This run uses the ASAP7 PDK with modified .lib files. The gates' delay, capacitance and power values were changed, so the results differ from those of the original ASAP7. The other PDK files (.lef, .gds, wire RC) are unchanged.

<file path="config.mk">
export PLATFORM = asap7
export DESIGN_NAME = vec_mem_access_unit
export DESIGN_NICKNAME = d
export VERILOG_FILES = /design/src/rtl/vec_mem_access_unit.sv
export SDC_FILE = /design/constraint.sdc
export NUM_CORES = 2
export LEC_CHECK = 0
export BC_NLDM_LIB_FILES = /design/modified/asap7sc7p5t_AO_RVT_FF_nldm_211120.lib /design/modified/asap7sc7p5t_INVBUF_RVT_FF_nldm_220122.lib /design/modified/asap7sc7p5t_OA_RVT_FF_nldm_211120.lib /design/modified/asap7sc7p5t_SIMPLE_RVT_FF_nldm_211120.lib /design/modified/asap7sc7p5t_SEQ_RVT_FF_nldm_220123.lib
export BUFFER_PORTS_ARGS = -buffer_cell BUFx2_ASAP7_75t_R
export CAP_MARGIN = 25
export CORE_ASPECT_RATIO = 1.75
export CORE_MARGIN = 1
export CORE_UTILIZATION = 40
export CORNER = BC
export CTS_BUF_LIST = BUFx8_ASAP7_75t_R BUFx16f_ASAP7_75t_R
export DETAILED_ROUTE_END_ITERATION = 10
export PLACE_DENSITY = 0.66
export SLEW_MARGIN = 25
export SYNTH_ARGS = -nofsm -noshare
export SYNTH_HDL_FRONTEND = slang
export SYNTH_SLANG_ARGS = --single-unit
export TNS_END_PERCENT = 10
</file>
<file path="constraint.sdc">
# times in ps, capacitances in fF
create_clock -name CLK -period 830 [get_ports CLK]
set_clock_uncertainty 15 [all_clocks]
set_input_delay 0 -clock CLK [delete_from_list [all_inputs] [get_ports CLK]]
set_output_delay 0 -clock CLK [all_outputs]
set_load 1 [all_outputs]
</file>
<file path="src/rtl/vec_mem_access_unit.sv">
// vec_mem_access_unit
// MEM-stage sequencer that runs scalar and V-lane vector loads/stores over a
// single-word synchronous memory port, one word per cycle, stalling the
// pipeline while a transfer is in flight. Load results are collected in a
// V-word buffer that feeds the MEM/WB register.

module vec_mem_access_unit #(
    parameter int N = 32,
    parameter int V = 20
) (
    input  logic           CLK,
    input  logic           RST,
    input  logic           req_i,
    input  logic           MemRead_i,
    input  logic           MemWrite_i,
    input  logic           VecOp_i,
    input  logic [N-1:0]   Addr_i,
    input  logic [N-1:0]   Data_Store_S_i,
    input  logic [V*N-1:0] Data_Store_V_i,
    output logic [N-1:0]   mem_addr_o,
    output logic [N-1:0]   mem_wdata_o,
    output logic           mem_we_o,
    output logic           mem_re_o,
    input  logic [N-1:0]   mem_rdata_i,
    output logic           stall_o,
    output logic [N-1:0]   Data_Mem_S_o,
    output logic [V*N-1:0] Data_Mem_V_o
);

    localparam int IW = $clog2(V + 1);

    typedef enum logic [1:0] {
        IDLE,
        ISSUE,
        WAIT,
        DONE
    } state_t;

    state_t        state;
    state_t        state_next;

    logic [IW-1:0] idx;
    logic [IW-1:0] cnt;
    logic [IW-1:0] rd_idx;
    logic          rd_valid;
    logic          is_store;
    logic [N-1:0]  addr_q;
    logic [N-1:0]  store_data [V];
    logic [N-1:0]  load_buf   [V];

    logic          start;
    logic          last;

    // A write wins over a simultaneous read, so any request with either
    // strobe set starts a transfer.
    assign start = req_i && (MemRead_i || MemWrite_i);
    assign last  = (idx == (cnt - IW'(1)));

    // State register; reset drops any transfer in progress for good.
    always_ff @(posedge CLK or negedge RST) begin
        if (!RST) begin
            state <= IDLE;
        end else begin
            state <= state_next;
        end
    end

    // Next-state and memory-port outputs; the port is only driven in ISSUE.
    // The request-cycle stall is gated by RST so every output reads 0 while
    // reset is held.
    always_comb begin
        state_next  = state;
        stall_o     = 1'b0;
        mem_addr_o  = '0;
        mem_wdata_o = '0;
        mem_we_o    = 1'b0;
        mem_re_o    = 1'b0;
        case (state)
            IDLE: begin
                if (start) begin
                    state_next = ISSUE;
                    stall_o    = RST;
                end
            end
            ISSUE: begin
                stall_o    = 1'b1;
                mem_addr_o = addr_q + N'(idx);
                if (is_store) begin
                    mem_we_o    = 1'b1;
                    mem_wdata_o = store_data[idx];
                end else begin
                    mem_re_o = 1'b1;
                end
                if (last) begin
                    state_next = is_store ? DONE : WAIT;
                end
            end
            WAIT: begin
                stall_o    = 1'b1;
                state_next = DONE;
            end
            DONE: begin
                state_next = IDLE;
            end
            default: begin
                state_next = IDLE;
            end
        endcase
    end

    // Request latching, word index and load capture; read data returns one
    // cycle after the strobe, so the lane being filled trails idx by one.
    always_ff @(posedge CLK or negedge RST) begin
        if (!RST) begin
            idx      <= '0;
            cnt      <= IW'(1);
            rd_idx   <= '0;
            rd_valid <= 1'b0;
            is_store <= 1'b0;
            addr_q   <= '0;
            for (int i = 0; i < V; i++) begin
                store_data[i] <= '0;
                load_buf[i]   <= '0;
            end
        end else begin
            rd_valid <= mem_re_o;
            rd_idx   <= idx;
            case (state)
                IDLE: begin
                    if (start) begin
                        is_store <= MemWrite_i;
                        cnt      <= VecOp_i ? IW'(V) : IW'(1);
                        addr_q   <= Addr_i;
                        idx      <= '0;
                        for (int i = 0; i < V; i++) begin
                            if (VecOp_i) begin
                                store_data[i] <= Data_Store_V_i[i*N +: N];
                            end else if (i == 0) begin
                                store_data[i] <= Data_Store_S_i;
                            end else begin
                                store_data[i] <= '0;
                            end
                            if (!MemWrite_i) begin
                                load_buf[i] <= '0;
                            end
                        end
                    end
                end
                ISSUE: begin
                    idx <= idx + IW'(1);
                end
                default: begin
                end
            endcase
            if (rd_valid) begin
                load_buf[rd_idx] <= mem_rdata_i;
            end
        end
    end

    assign Data_Mem_S_o = load_buf[0];

    for (genvar g = 0; g < V; g++) begin : g_lane
        assign Data_Mem_V_o[g*N +: N] = load_buf[g];
    end

endmodule

</file>
<file path="asap7_excerpts/config.mk">
# Some lines of asap7/config.mk
# A value set with ?= is a default, which the design's own settings replace.
export DONT_USE_CELLS          = *x1p*_ASAP7* *xp*_ASAP7*
export DONT_USE_CELLS          += SDF* ICG*
export PLACE_DENSITY ?= 0.60
export MIN_ROUTING_LAYER       ?= M2
export MIN_CLK_ROUTING_LAYER   ?= M4
export MAX_ROUTING_LAYER       ?= M7
</file>
<file path="asap7_excerpts/tech.lef">
# Some lines of asap7/lef/asap7_tech_1x_201209.lef
LAYER M1
  TYPE ROUTING ;
  DIRECTION VERTICAL ;
  PITCH 0.036 ;
  WIDTH 0.018 ;
END M1
LAYER M2
  TYPE ROUTING ;
  DIRECTION HORIZONTAL ;
  WIDTH 0.018 ;
  PITCH 0.045 0.036 ;
END M2
LAYER M3
  TYPE ROUTING ;
  DIRECTION VERTICAL ;
  PITCH 0.036 ;
  WIDTH 0.018 ;
END M3
LAYER M4
  TYPE ROUTING ;
  DIRECTION HORIZONTAL ;
  PITCH 0.048 ;
  WIDTH 0.024 ;
END M4
LAYER M5
  TYPE ROUTING ;
  DIRECTION VERTICAL ;
  PITCH 0.048 ;
  WIDTH 0.024 ;
END M5
LAYER M6
  TYPE ROUTING ;
  DIRECTION HORIZONTAL ;
  PITCH 0.064 ;
  WIDTH 0.032 ;
END M6
LAYER M7
  TYPE ROUTING ;
  DIRECTION VERTICAL ;
  PITCH 0.064 ;
  WIDTH 0.032 ;
  TYPE ROUTING ;
  DIRECTION VERTICAL ;
END M7
# Some lines of asap7/lef/asap7sc7p5t_28_R_1x_220121a.lef
SITE asap7sc7p5t
  CLASS CORE ;
  SIZE 0.054 BY 0.270 ;
END asap7sc7p5t
</file>
<file path="asap7_excerpts/setRC.tcl">
# Some lines of asap7/setRC.tcl
# kohm/um and fF/um, for estimates until the routed wires are extracted.
set_layer_rc -layer M2 -resistance 4.62311E-02 -capacitance 1.84542E-01
set_layer_rc -layer M3 -resistance 3.63251E-02 -capacitance 1.53955E-01
set_layer_rc -layer M4 -resistance 2.03083E-02 -capacitance 1.89434E-01
set_layer_rc -layer M5 -resistance 1.93005E-02 -capacitance 1.71593E-01
set_layer_rc -layer M6 -resistance 1.18619E-02 -capacitance 1.76146E-01
set_layer_rc -layer M7 -resistance 1.25311E-02 -capacitance 1.47030E-01
set_wire_rc -signal -resistance 3.23151E-02 -capacitance 1.73323E-01
set_wire_rc -clock -resistance 5.13971E-02 -capacitance 1.44549E-01
</file>
<file path="asap7_excerpts/modified/cells.lib">
/* modified .lib: these are not the original PDK's values */
/* An excerpt, not the whole library; the values are the modified ones that the flow read. Cells:
   for some kinds of gate, the type with the most instances after synthesis. Some cells of the worst
   setup path after synthesis are included. Some of that path's arcs have their delay table, with
   only the index points near the path's slews and loads. Of an arc's conditions, only those that
   set its delay on the path are kept. Further tables are examples, with their first few index
   points only. Units and nominal conditions, the same in each file, are given once. Everything else
   is left out. */
/* /design/modified/asap7sc7p5t_AO_RVT_FF_nldm_211120.lib (modified) */
library (asap7sc7p5t_AO_RVT_FF_nldm_211120) {
  delay_model : table_lookup;
  capacitive_load_unit (1,ff);
  leakage_power_unit : "1pW";
  time_unit : "1ps";
  voltage_unit : "1V";
  nom_voltage : 0.77;
  lu_table_template (delay_template_7x7_x1) {
    variable_1 : input_net_transition;
    variable_2 : total_output_net_capacitance;
  }
  cell (AO21x1_ASAP7_75t_R) {
    area : 0.08748;
    leakage_power () {
      value : 70.533;
    }
    pin (Y) {
      direction : output;
      function : "(A1 * A2) + (B)";
      timing () {
        related_pin : "A1";
        timing_sense : positive_unate;
        timing_type : combinational;
        cell_rise (delay_template_7x7_x1) {
          index_1 ("5, 10");
          index_2 ("0.72, 1.44");
          values ( \
            "11.4441, 13.5553", \
            "12.259, 14.3736" \
          );
        }
      }
    }
    pin (A1) {
      direction : input;
      capacitance : 0.682009;
      rise_capacitance : 0.682009;
      fall_capacitance : 0.672757;
    }
    pin (A2) {
      direction : input;
      capacitance : 0.69759;
      rise_capacitance : 0.69759;
      fall_capacitance : 0.697401;
    }
    pin (B) {
      direction : input;
      capacitance : 0.697909;
      rise_capacitance : 0.6895;
      fall_capacitance : 0.697909;
    }
  }
}
/* /design/modified/asap7sc7p5t_INVBUF_RVT_FF_nldm_220122.lib (modified) */
library (asap7sc7p5t_INVBUF_RVT_FF_nldm_211120) {
  lu_table_template (delay_template_7x7_x1) {
    variable_1 : input_net_transition;
    variable_2 : total_output_net_capacitance;
  }
  power_lut_template (power_template_7x7_x1) {
    variable_1 : input_transition_time;
    variable_2 : total_output_net_capacitance;
  }
  cell (BUFx2_ASAP7_75t_R) {
    area : 0.0729;
    leakage_power () {
      value : 102.635;
    }
    pin (Y) {
      direction : output;
      function : "A";
      timing () {
        related_pin : "A";
        timing_sense : positive_unate;
        timing_type : combinational;
        cell_fall (delay_template_7x7_x1) {
          index_1 ("5, 10, 20");
          index_2 ("1.44, 2.88, 5.76, 11.52, 23.04");
          values ( \
            "9.10867, 10.6117, 13.2063, 17.9268, 27.0788", \
            "10.2224, 11.7267, 14.3013, 19.0204, 28.1825", \
            "12.3478, 13.858, 16.4344, 21.1249, 30.2819" \
          );
        }
      }
    }
    pin (A) {
      direction : input;
      capacitance : 0.605894;
      rise_capacitance : 0.605894;
      fall_capacitance : 0.605541;
    }
  }
  cell (INVx1_ASAP7_75t_R) {
    area : 0.04374;
    leakage_power () {
      value : 42.4011;
    }
    pin (Y) {
      direction : output;
      function : "!A";
      timing () {
        related_pin : "A";
        timing_sense : negative_unate;
        timing_type : combinational;
        cell_rise (delay_template_7x7_x1) {
          index_1 ("5, 10, 20");
          index_2 ("0.72, 1.44, 2.88");
          values ( \
            "4.63325, 6.39499, 9.84474", \
            "5.95176, 7.89517, 11.3294", \
            "7.81771, 10.3991, 14.4669" \
          );
        }
      }
      internal_power () {
        related_pin : "A";
        rise_power (power_template_7x7_x1) {
          index_1 ("5, 10");
          index_2 ("0.72, 1.44, 2.88");
          values ( \
            "0.159236, 0.163999, 0.167906", \
            "0.153317, 0.156183, 0.159084" \
          );
        }
      }
    }
    pin (A) {
      direction : input;
      capacitance : 0.881994;
      rise_capacitance : 0.881945;
      fall_capacitance : 0.881994;
    }
  }
}
/* /design/modified/asap7sc7p5t_OA_RVT_FF_nldm_211120.lib (modified) */
library (asap7sc7p5t_OA_RVT_FF_nldm_211120) {
  lu_table_template (delay_template_7x7_x1) {
    variable_1 : input_net_transition;
    variable_2 : total_output_net_capacitance;
  }
  cell (OA211x2_ASAP7_75t_R) {
    area : 0.11664;
    leakage_power () {
      value : 78.0077;
    }
    pin (Y) {
      direction : output;
      function : "(A1 * B * C) + (A2 * B * C)";
      timing () {
        related_pin : "A2";
        timing_sense : positive_unate;
        timing_type : combinational;
        cell_fall (delay_template_7x7_x1) {
          index_1 ("10, 20");
          index_2 ("1.44, 2.88");
          values ( \
            "27.3267, 30.5586", \
            "30.8754, 34.1076" \
          );
        }
      }
    }
    pin (A1) {
      direction : input;
      capacitance : 0.492461;
      rise_capacitance : 0.488341;
      fall_capacitance : 0.492461;
    }
    pin (A2) {
      direction : input;
      capacitance : 0.519081;
      rise_capacitance : 0.518761;
      fall_capacitance : 0.519081;
    }
    pin (B) {
      direction : input;
      capacitance : 0.397685;
      rise_capacitance : 0.397685;
      fall_capacitance : 0.391565;
    }
    pin (C) {
      direction : input;
      capacitance : 0.407008;
      rise_capacitance : 0.407008;
      fall_capacitance : 0.399619;
    }
  }
}
/* /design/modified/asap7sc7p5t_SIMPLE_RVT_FF_nldm_211120.lib (modified) */
library (asap7sc7p5t_SIMPLE_RVT_FF_nldm_250407) {
  lu_table_template (delay_template_7x7) {
    variable_1 : input_net_transition;
    variable_2 : total_output_net_capacitance;
  }
  power_lut_template (power_template_7x7) {
    variable_1 : input_transition_time;
    variable_2 : total_output_net_capacitance;
  }
  cell (AND2x2_ASAP7_75t_R) {
    area : 0.08748;
    pin (Y) {
      direction : output;
      function : "(A * B)";
      timing () {
        related_pin : "B";
        timing_sense : positive_unate;
        timing_type : combinational;
        cell_rise (delay_template_7x7) {
          index_1 ("5, 10");
          index_2 ("1.44, 2.88, 5.76");
          values ( \
            "17.3176, 20.3062, 25.4447", \
            "19.0488, 22.0244, 27.1789" \
          );
        }
      }
    }
    pin (A) {
      direction : input;
      capacitance : 0.565527;
      rise_capacitance : 0.565527;
      fall_capacitance : 0.554236;
    }
    pin (B) {
      direction : input;
      capacitance : 0.577011;
      rise_capacitance : 0.576139;
      fall_capacitance : 0.577011;
    }
  }
  cell (AND3x1_ASAP7_75t_R) {
    area : 0.08748;
    cell_leakage_power : 73.5098;
    leakage_power () {
      value : 73.5098;
    }
    pin (Y) {
      direction : output;
      function : "(A * B * C)";
      internal_power () {
        related_pin : "C";
        rise_power (power_template_7x7) {
          index_1 ("5, 10");
          index_2 ("0.72, 1.44, 2.88");
          values ( \
            "0.217275, 0.223175, 0.230296", \
            "0.210868, 0.216705, 0.223847" \
          );
        }
      }
    }
    pin (A) {
      direction : input;
      capacitance : 0.653322;
      rise_capacitance : 0.652422;
      fall_capacitance : 0.653322;
    }
    pin (B) {
      direction : input;
      capacitance : 0.612447;
      rise_capacitance : 0.612447;
      fall_capacitance : 0.601276;
    }
    pin (C) {
      direction : input;
      capacitance : 0.645417;
      rise_capacitance : 0.645417;
      fall_capacitance : 0.633478;
    }
  }
  cell (FAx1_ASAP7_75t_R) {
    area : 0.20412;
    pin (CON) {
      direction : output;
      function : "(!A * !B) + (!A * !CI) + (!B * !CI)";
      timing () {
        related_pin : "CI";
        timing_sense : negative_unate;
        timing_type : combinational;
        when : "(A * !B)";
        cell_fall (delay_template_7x7) {
          index_1 ("10, 20");
          index_2 ("1.44, 2.88");
          values ( \
            "17.3628, 24.0576", \
            "20.7266, 27.4397" \
          );
        }
      }
    }
    pin (SN) {
      direction : output;
      function : "(A * B * !CI) + (A * !B * CI) + (!A * B * CI) + (!A * !B * !CI)";
    }
    pin (A) {
      direction : input;
      capacitance : 2.6154;
      rise_capacitance : 2.6154;
      fall_capacitance : 2.61299;
    }
    pin (B) {
      direction : input;
      capacitance : 2.86973;
      rise_capacitance : 2.86555;
      fall_capacitance : 2.86973;
    }
    pin (CI) {
      direction : input;
      capacitance : 2.11365;
      rise_capacitance : 2.11077;
      fall_capacitance : 2.11365;
    }
  }
  cell (MAJx2_ASAP7_75t_R) {
    area : 0.13122;
    cell_leakage_power : 139.002;
    leakage_power () {
      value : 139.002;
    }
    pin (Y) {
      direction : output;
      function : "(A * B) + (A * C) + (B * C)";
    }
    pin (A) {
      direction : input;
      capacitance : 0.844914;
      rise_capacitance : 0.844914;
      fall_capacitance : 0.844522;
    }
    pin (B) {
      direction : input;
      capacitance : 1.6009;
      rise_capacitance : 1.58675;
      fall_capacitance : 1.6009;
    }
    pin (C) {
      direction : input;
      capacitance : 1.37864;
      rise_capacitance : 1.37537;
      fall_capacitance : 1.37864;
    }
  }
  cell (NAND2x1_ASAP7_75t_R) {
    area : 0.08748;
    cell_leakage_power : 74.4833;
    leakage_power () {
      value : 74.4833;
    }
    pin (Y) {
      direction : output;
      function : "(!A) + (!B)";
      timing () {
        related_pin : "A";
        timing_sense : negative_unate;
        timing_type : combinational;
        cell_rise (delay_template_7x7) {
          index_1 ("5, 10");
          index_2 ("0.72, 1.44, 2.88");
          values ( \
            "8.22024, 10.3426, 14.4683", \
            "9.95762, 12.0927, 16.2464" \
          );
        }
      }
    }
    pin (A) {
      direction : input;
      capacitance : 1.25162;
      rise_capacitance : 1.25162;
      fall_capacitance : 1.21256;
    }
    pin (B) {
      direction : input;
      capacitance : 1.25344;
      rise_capacitance : 1.25157;
      fall_capacitance : 1.25344;
    }
  }
  cell (NOR2x1_ASAP7_75t_R) {
    area : 0.08748;
    cell_leakage_power : 39.4507;
    leakage_power () {
      value : 39.4507;
    }
    pin (Y) {
      direction : output;
      function : "(!A * !B)";
      timing () {
        related_pin : "B";
        timing_sense : negative_unate;
        timing_type : combinational;
        cell_rise (delay_template_7x7) {
          index_1 ("10, 20, 40");
          index_2 ("1.44, 2.88");
          values ( \
            "7.07257, 9.93427", \
            "8.92687, 12.2763", \
            "11.3293, 15.7028" \
          );
        }
      }
    }
    pin (A) {
      direction : input;
      capacitance : 1.37269;
      rise_capacitance : 1.32647;
      fall_capacitance : 1.37269;
    }
    pin (B) {
      direction : input;
      capacitance : 1.39128;
      rise_capacitance : 1.39128;
      fall_capacitance : 1.38881;
    }
  }
  cell (OR3x1_ASAP7_75t_R) {
    area : 0.08748;
    cell_leakage_power : 51.6928;
    leakage_power () {
      value : 51.6928;
    }
    pin (Y) {
      direction : output;
      function : "(A) + (B) + (C)";
      timing () {
        related_pin : "A";
        timing_sense : positive_unate;
        timing_type : combinational;
        cell_rise (delay_template_7x7) {
          index_1 ("5, 10, 20");
          index_2 ("0.72, 1.44");
          values ( \
            "10.7844, 13.0314", \
            "12.3036, 14.5534", \
            "14.3787, 16.6609" \
          );
        }
      }
    }
    pin (A) {
      direction : input;
      capacitance : 0.790971;
      rise_capacitance : 0.790971;
      fall_capacitance : 0.789485;
    }
    pin (B) {
      direction : input;
      capacitance : 0.741956;
      rise_capacitance : 0.727767;
      fall_capacitance : 0.741956;
    }
    pin (C) {
      direction : input;
      capacitance : 0.781984;
      rise_capacitance : 0.766127;
      fall_capacitance : 0.781984;
    }
  }
  cell (TIEHIx1_ASAP7_75t_R) {
    area : 0.04374;
    cell_leakage_power : 0.735119;
    leakage_power () {
      value : 0.735119;
    }
    pin (H) {
      direction : output;
      function : "1";
    }
  }
  cell (XOR2x2_ASAP7_75t_R) {
    area : 0.16038;
    cell_leakage_power : 165.606;
    leakage_power () {
      value : 165.606;
    }
    pin (Y) {
      direction : output;
      function : "(A * !B) + (!A * B)";
      timing () {
        related_pin : "B";
        timing_sense : non_unate;
        timing_type : combinational;
        cell_rise (delay_template_7x7) {
          index_1 ("10, 20");
          index_2 ("1.44, 2.88");
          values ( \
            "27.4235, 30.2592", \
            "30.6205, 33.4538" \
          );
        }
      }
    }
    pin (A) {
      direction : input;
      capacitance : 0.91616;
      rise_capacitance : 0.845221;
      fall_capacitance : 0.91616;
    }
    pin (B) {
      direction : input;
      capacitance : 0.995201;
      rise_capacitance : 0.995201;
      fall_capacitance : 0.989184;
    }
  }
}
/* /design/modified/asap7sc7p5t_SEQ_RVT_FF_nldm_220123.lib (modified) */
library (asap7sc7p5t_SEQ_RVT_FF_nldm_220123) {
  lu_table_template (delay_template_7x7) {
    variable_1 : input_net_transition;
    variable_2 : total_output_net_capacitance;
  }
  power_lut_template (passive_power_template_7x1) {
    variable_1 : input_transition_time;
  }
  cell (DFFASRHQNx1_ASAP7_75t_R) {
    area : 0.37908;
    leakage_power () {
      value : 205.925;
    }
    pin (QN) {
      direction : output;
      function : "IQN";
      timing () {
        related_pin : "CLK";
        timing_sense : non_unate;
        timing_type : rising_edge;
        cell_fall (delay_template_7x7) {
          index_1 ("5, 10, 20");
          index_2 ("0.72, 1.44, 2.88");
          values ( \
            "33.2354, 36.801, 42.5485", \
            "34.6297, 38.1999, 43.948", \
            "37.1797, 40.7442, 46.5002" \
          );
        }
      }
    }
    pin (CLK) {
      direction : input;
      capacitance : 0.488057;
      rise_capacitance : 0.488057;
      fall_capacitance : 0.487869;
      internal_power () {
        when : "(!D * !RESETN * !SETN * !QN)";
        rise_power (passive_power_template_7x1) {
          index_1 ("5, 10");
          values ( \
            "0.2007, 0.197796" \
          );
        }
      }
    }
    pin (D) {
      direction : input;
      capacitance : 0.604726;
      rise_capacitance : 0.604726;
      fall_capacitance : 0.601896;
    }
    pin (RESETN) {
      direction : input;
      capacitance : 0.778822;
      rise_capacitance : 0.778822;
      fall_capacitance : 0.776294;
    }
    pin (SETN) {
      direction : input;
      capacitance : 1.12953;
      rise_capacitance : 1.12725;
      fall_capacitance : 1.12953;
    }
    ff (IQN,IQNN) {
      clear : "!SETN";
      clocked_on : "CLK";
      next_state : "!D";
      preset : "!RESETN";
    }
  }
}
</file>
(results with the modified .lib)
# The excerpt's cells in the synthesized netlist
[synth_cell_usage]
columns = ["cell", "n", "area_um2"]
rows = [
  ["DFFASRHQNx1", 1328, 503.418],
  ["INVx1", 1308, 57.212],
  ["BUFx2", 709, 51.686],
  ["AND3x1", 669, 58.524],
  ["AO21x1", 654, 57.212],
  ["NOR2x1", 570, 49.864],
  ["NAND2x1", 359, 31.405],
  ["OA211x2", 357, 41.640],
  ["OR3x1", 179, 15.659],
  ["AND2x2", 66, 5.774],
  ["XOR2x2", 6, 0.962],
  ["MAJx2", 2, 0.262],
  ["FAx1", 1, 0.204],
  ["TIEHIx1", 1, 0.044],
  ["types not in the excerpt (25)", 912, 108.898],
  ["all cells", 7121, 982.765],
]

# Slew, load and delay along the worst setup path after synthesis
# No wires, ideal clock.
[synth_launch]
path_kind = "reg-to-output"
launch_clk_at_ps = 0.0
[synth_arcs]
columns = ["cell", "pins", "edge_in_out", "input_slew_ps", "load_cap_fF", "arc_delay_ps"]
rows = [
  ["DFFASRHQNx1", "CLK->QN", "rise->fall", 0.0, 0.61, 31.3],
  ["BUFx2", "A->Y", "fall->fall", 12.4, 2.37, 11.7],
  ["BUFx2", "A->Y", "fall->fall", 6.3, 6.06, 13.7],
  ["BUFx2", "A->Y", "fall->fall", 12.2, 8.00, 16.6],
  ["BUFx2", "A->Y", "fall->fall", 15.4, 5.28, 15.0],
  ["BUFx2", "A->Y", "fall->fall", 11.0, 9.29, 17.4],
  ["BUFx2", "A->Y", "fall->fall", 17.5, 7.33, 17.2],
  ["NOR2x1", "B->Y", "fall->rise", 14.4, 2.11, 9.3],
  ["FAx1", "CI->CON", "rise->fall", 14.1, 2.37, 23.1],
  ["MAJx2", "C->Y", "fall->fall", 37.2, 2.60, 32.2],
  ["OA211x2", "A2->Y", "fall->fall", 13.8, 1.12, 28.0],
  ["OA22x2", "B2->Y", "fall->fall", 12.1, 0.61, 22.6],
  ["BUFx2", "A->Y", "fall->fall", 7.7, 6.37, 14.3],
  ["XOR2x2", "B->Y", "fall->rise", 12.8, 0.58, 26.6],
  ["AND2x2", "B->Y", "rise->rise", 7.1, 1.00, 17.1],
]
[synth_path_end]
arrival_time_ps = 296.1
required_time_ps = 815.0
setup_slack_ps = 518.9

(results with the modified .lib)
==> impl_metrics.csv <==
group,metric,value,unit
run_status,status,"complete, but fails checks",
run_status,violations,"negative hold slack, max-slew violations",
logic_synthesis,async_flop_share,100,%
power_and_ir_drop,p_leak,798,nW
layout,finalInstanceArea,1480,µm²
detailed_routing,wl_m2,11300,µm
cts,cts_tree,"built",
logic_synthesis,ys.flop_type,"DFFASRHQNx1",
logic_synthesis,syn_area,983,µm²
sta,slew_headroom,-16.5,%
detailed_routing,highest_layer,"M7",
setup_path,crit_type,"reg -> out",
die,ios,1481,
sta,layout_worst_path_cycle_share,62.8,%
layout,final_common_cell,"BUFx2",
detailed_routing,vias_per_cell,7.68,
job,drv_cap,0,
die,core-area,2450,µm²
sta,fmax,1.92,GHz
placement,globalplace.congestion,0.629,
layout,num_antenna_cells,0,
detailed_routing,via_count,111000,
cts,cts_sinks,1328,
setup_path,cp-start-kind,"register",
global_route,grt_pass1_vias,78000,
placement,placed_cell_area,1120,µm²
detailed_routing,routed_wl,47400,µm
layout,area_growth,50.4,%
placement,port_buffers,1480,
layout,fin_cells,14500,
logic_synthesis,yosysSeqAreaShare,51.2,%
detailed_routing,wire_per_inst,3.28,µm
cts,cts_buffers,58,
global_route,grt_max_degree,183,
detailed_routing,m4_length,9790,µm
logic_synthesis,ys_types,39,
layout,multi_input_area,370,µm²
sta,worst_pin_slew,373,ps
die,start_util,40.2,%
cts,cts_setup_buffers,0,
setup_path,critPathArrivalTime,506,ps
sta,whs,-30.8,ps
cts,root_buffer,"BUFx16f",
worst_hold_path,hp-class,"in -> reg",
placement,post-place-cells,9907,
layout,seqCellArea,503,µm²
cts,cts_max_path_buffers,3,
die,row_count,242,
power_and_ir_drop,vdd_ir_drop_max,3.83,mV
detailed_routing,ant_nets,0,
layout,final_nets,14500,
placement,hpwlAfterDp,27100,µm
cts,clock_latency,56,ps
placement,place_ws,434,ps
detailed_routing,drc_errors,0,
sta,rsz0062_at_grt,"false",
logic_synthesis,yosys_warnings,1,
global_route,gr-total-overflow,0,
global_route,grt_pass1_wl,52800,µm
logic_synthesis,ys_ff_latch,1328,
setup_path,cp.required,815,ps
die,die-area,2670,µm²
sta,min_period,521,ps
layout,fillers,9235,
sta,slew_viol_final,33,
layout,drive_above_1_share,48.4,%
logic_synthesis,synthCells,7121,
sta,setup_slack,309,ps
cts,clk_pin_slew,22,ps
power_and_ir_drop,power.density,6630,nW/µm²
detailed_routing,dr_wl_m3,21100,µm
logic_synthesis,syn_avg_cell_area,0.138,µm²
detailed_routing,drt-pass1-iter-count,5,
detailed_routing,drt_iter0_drc,3749,
sta,setup_viol,0,
cts,cts_hold_buf,2006,
setup_path,cp-end-kind,"primary output",
cts,htreeDepth,2,
setup_path,rrSetupSlack,393,ps
die,chipWidth,39.5,µm
sta,hold_viol_final,348,
die,chipHeight,67.6,µm
layout,final_cell_mix,"5892 x BUFx2, 1328 x DFFASRHQNx1, 1328 x TIEHIx1",
global_route,grt_usage,16.4,%
sta,fin_tns_setup,0,ps
setup_path,worstPathMaxFanout,96,
layout,final_util,60.4,%
==> critical path: stages (launching register included) <==
cell and delay [ps]:
DFFASRHQNx1 55, BUFx6f 20, BUFx6f 36, BUFx16f 17, OA211x2 64, OR3x1 27, AND3x1 33, OR3x1 41
BUFx2 14
==> per-stage QoR <==
| step | total power [mW] | hold WS (ps) |
|---|---|---|
| 2_1_floorplan | 5.65 | -38.5 |
| 3_3_place_gp | 6.71 | -6.56 |
| 3_5_place_dp | 6.77 | -6.31 |
| 4_1_cts | 8.83 | -64.8 |
| 5_1_grt | 9.92 | -35.8 |
| 6_report | 9.81 | -30.8 |
==> cells by family (layout without fill, tap and decap cells) <==
kind of cell	count (synthesis)	after routing	synth area share, %
AOI/OAI and AO/OA	1827	1827	20.1
xor gates and xnor gates	11	11	0.180
adders and majority gates	3	3	0.0475
buffers and inverters	2026	7426	11.2
DFF	1328	1328	51.2
other	1	1328	0.00445
and+or+nand+nor	1925	1925	17.3
==> worst paths after layout <==
path                              startpoint                 to  cells after the start
max                                   idx[0]    mem_wdata_o[12]                      8
min                        Data_Store_V_i[8]    store_data[616]                      6
max reg2reg                         state[1]    store_data[367]                      8
min reg2reg                           cnt[0]             cnt[0]                      1
max in group asynchronous                RST  Data_Mem_V_o[271]                     14
min in group asynchronous                RST    store_data[508]                     10
==> metal layers <==
metal  vias to the layer above  global-route usage [%]
M1                       35400                       -
M2                       55900                    34.1
M3                       16700                    32.5
M4                        2674                    7.95
M5                         246                    6.43
M6                          42                 0.00461
M7                           -                   0.171
==> Yosys cell counts (all sizes together) (5+ instances only) <==
cell type,instances,area (µm²)
OR4,16,1.66
INV,1308,57.2
AND3,671,58.7
AO22,320,42.0
OR3,182,16.1
OA211,357,41.6
AND4,40,4.08
AO32,256,29.9
NAND2,359,31.4
XOR2,6,0.962
OAI21,85,9.91
NOR2,570,49.9
DFFASRHQN,1328,503
AOI21,37,4.32
OA21,111,11.3
XNOR2,5,0.802
AND2,66,5.77
AO21,654,57.2
OR5,7,0.831
BUF,718,52.6
OR2,12,1.08
==> power by group <==
group / switching (mW) / total (mW) / leakage [nW] / internal (mW)
sequential: 0.792 / 2.70 / 151 / 1.91
combinational: 3.06 / 5.60 / 620 / 2.54
clock: 0.900 / 1.51 / 27.0 / 0.607
total: 4.76 / 9.81 / 798 / 5.05
==> flip-flops by register name, indices dropped and copies added (netlist names), 2 cells and up <==
name          count
state             2
addr_q           32
Data_Mem_V_o    608
rd_idx            5
cnt               2
Data_Mem_S_o     32
idx               5
store_data      640
==> layout make-up <==
cell class,count,area share [%]
tie,1328,3.93
clock inverter,44,0.291
multi-input combinational,3766,25.1
tap,606,1.20
inverter,1308,3.87
clock buffer,65,1.36
sequential,1328,34.1
timing repair buffer,6009,30.2
No activity file was read; power rests on OpenSTA's default activity.
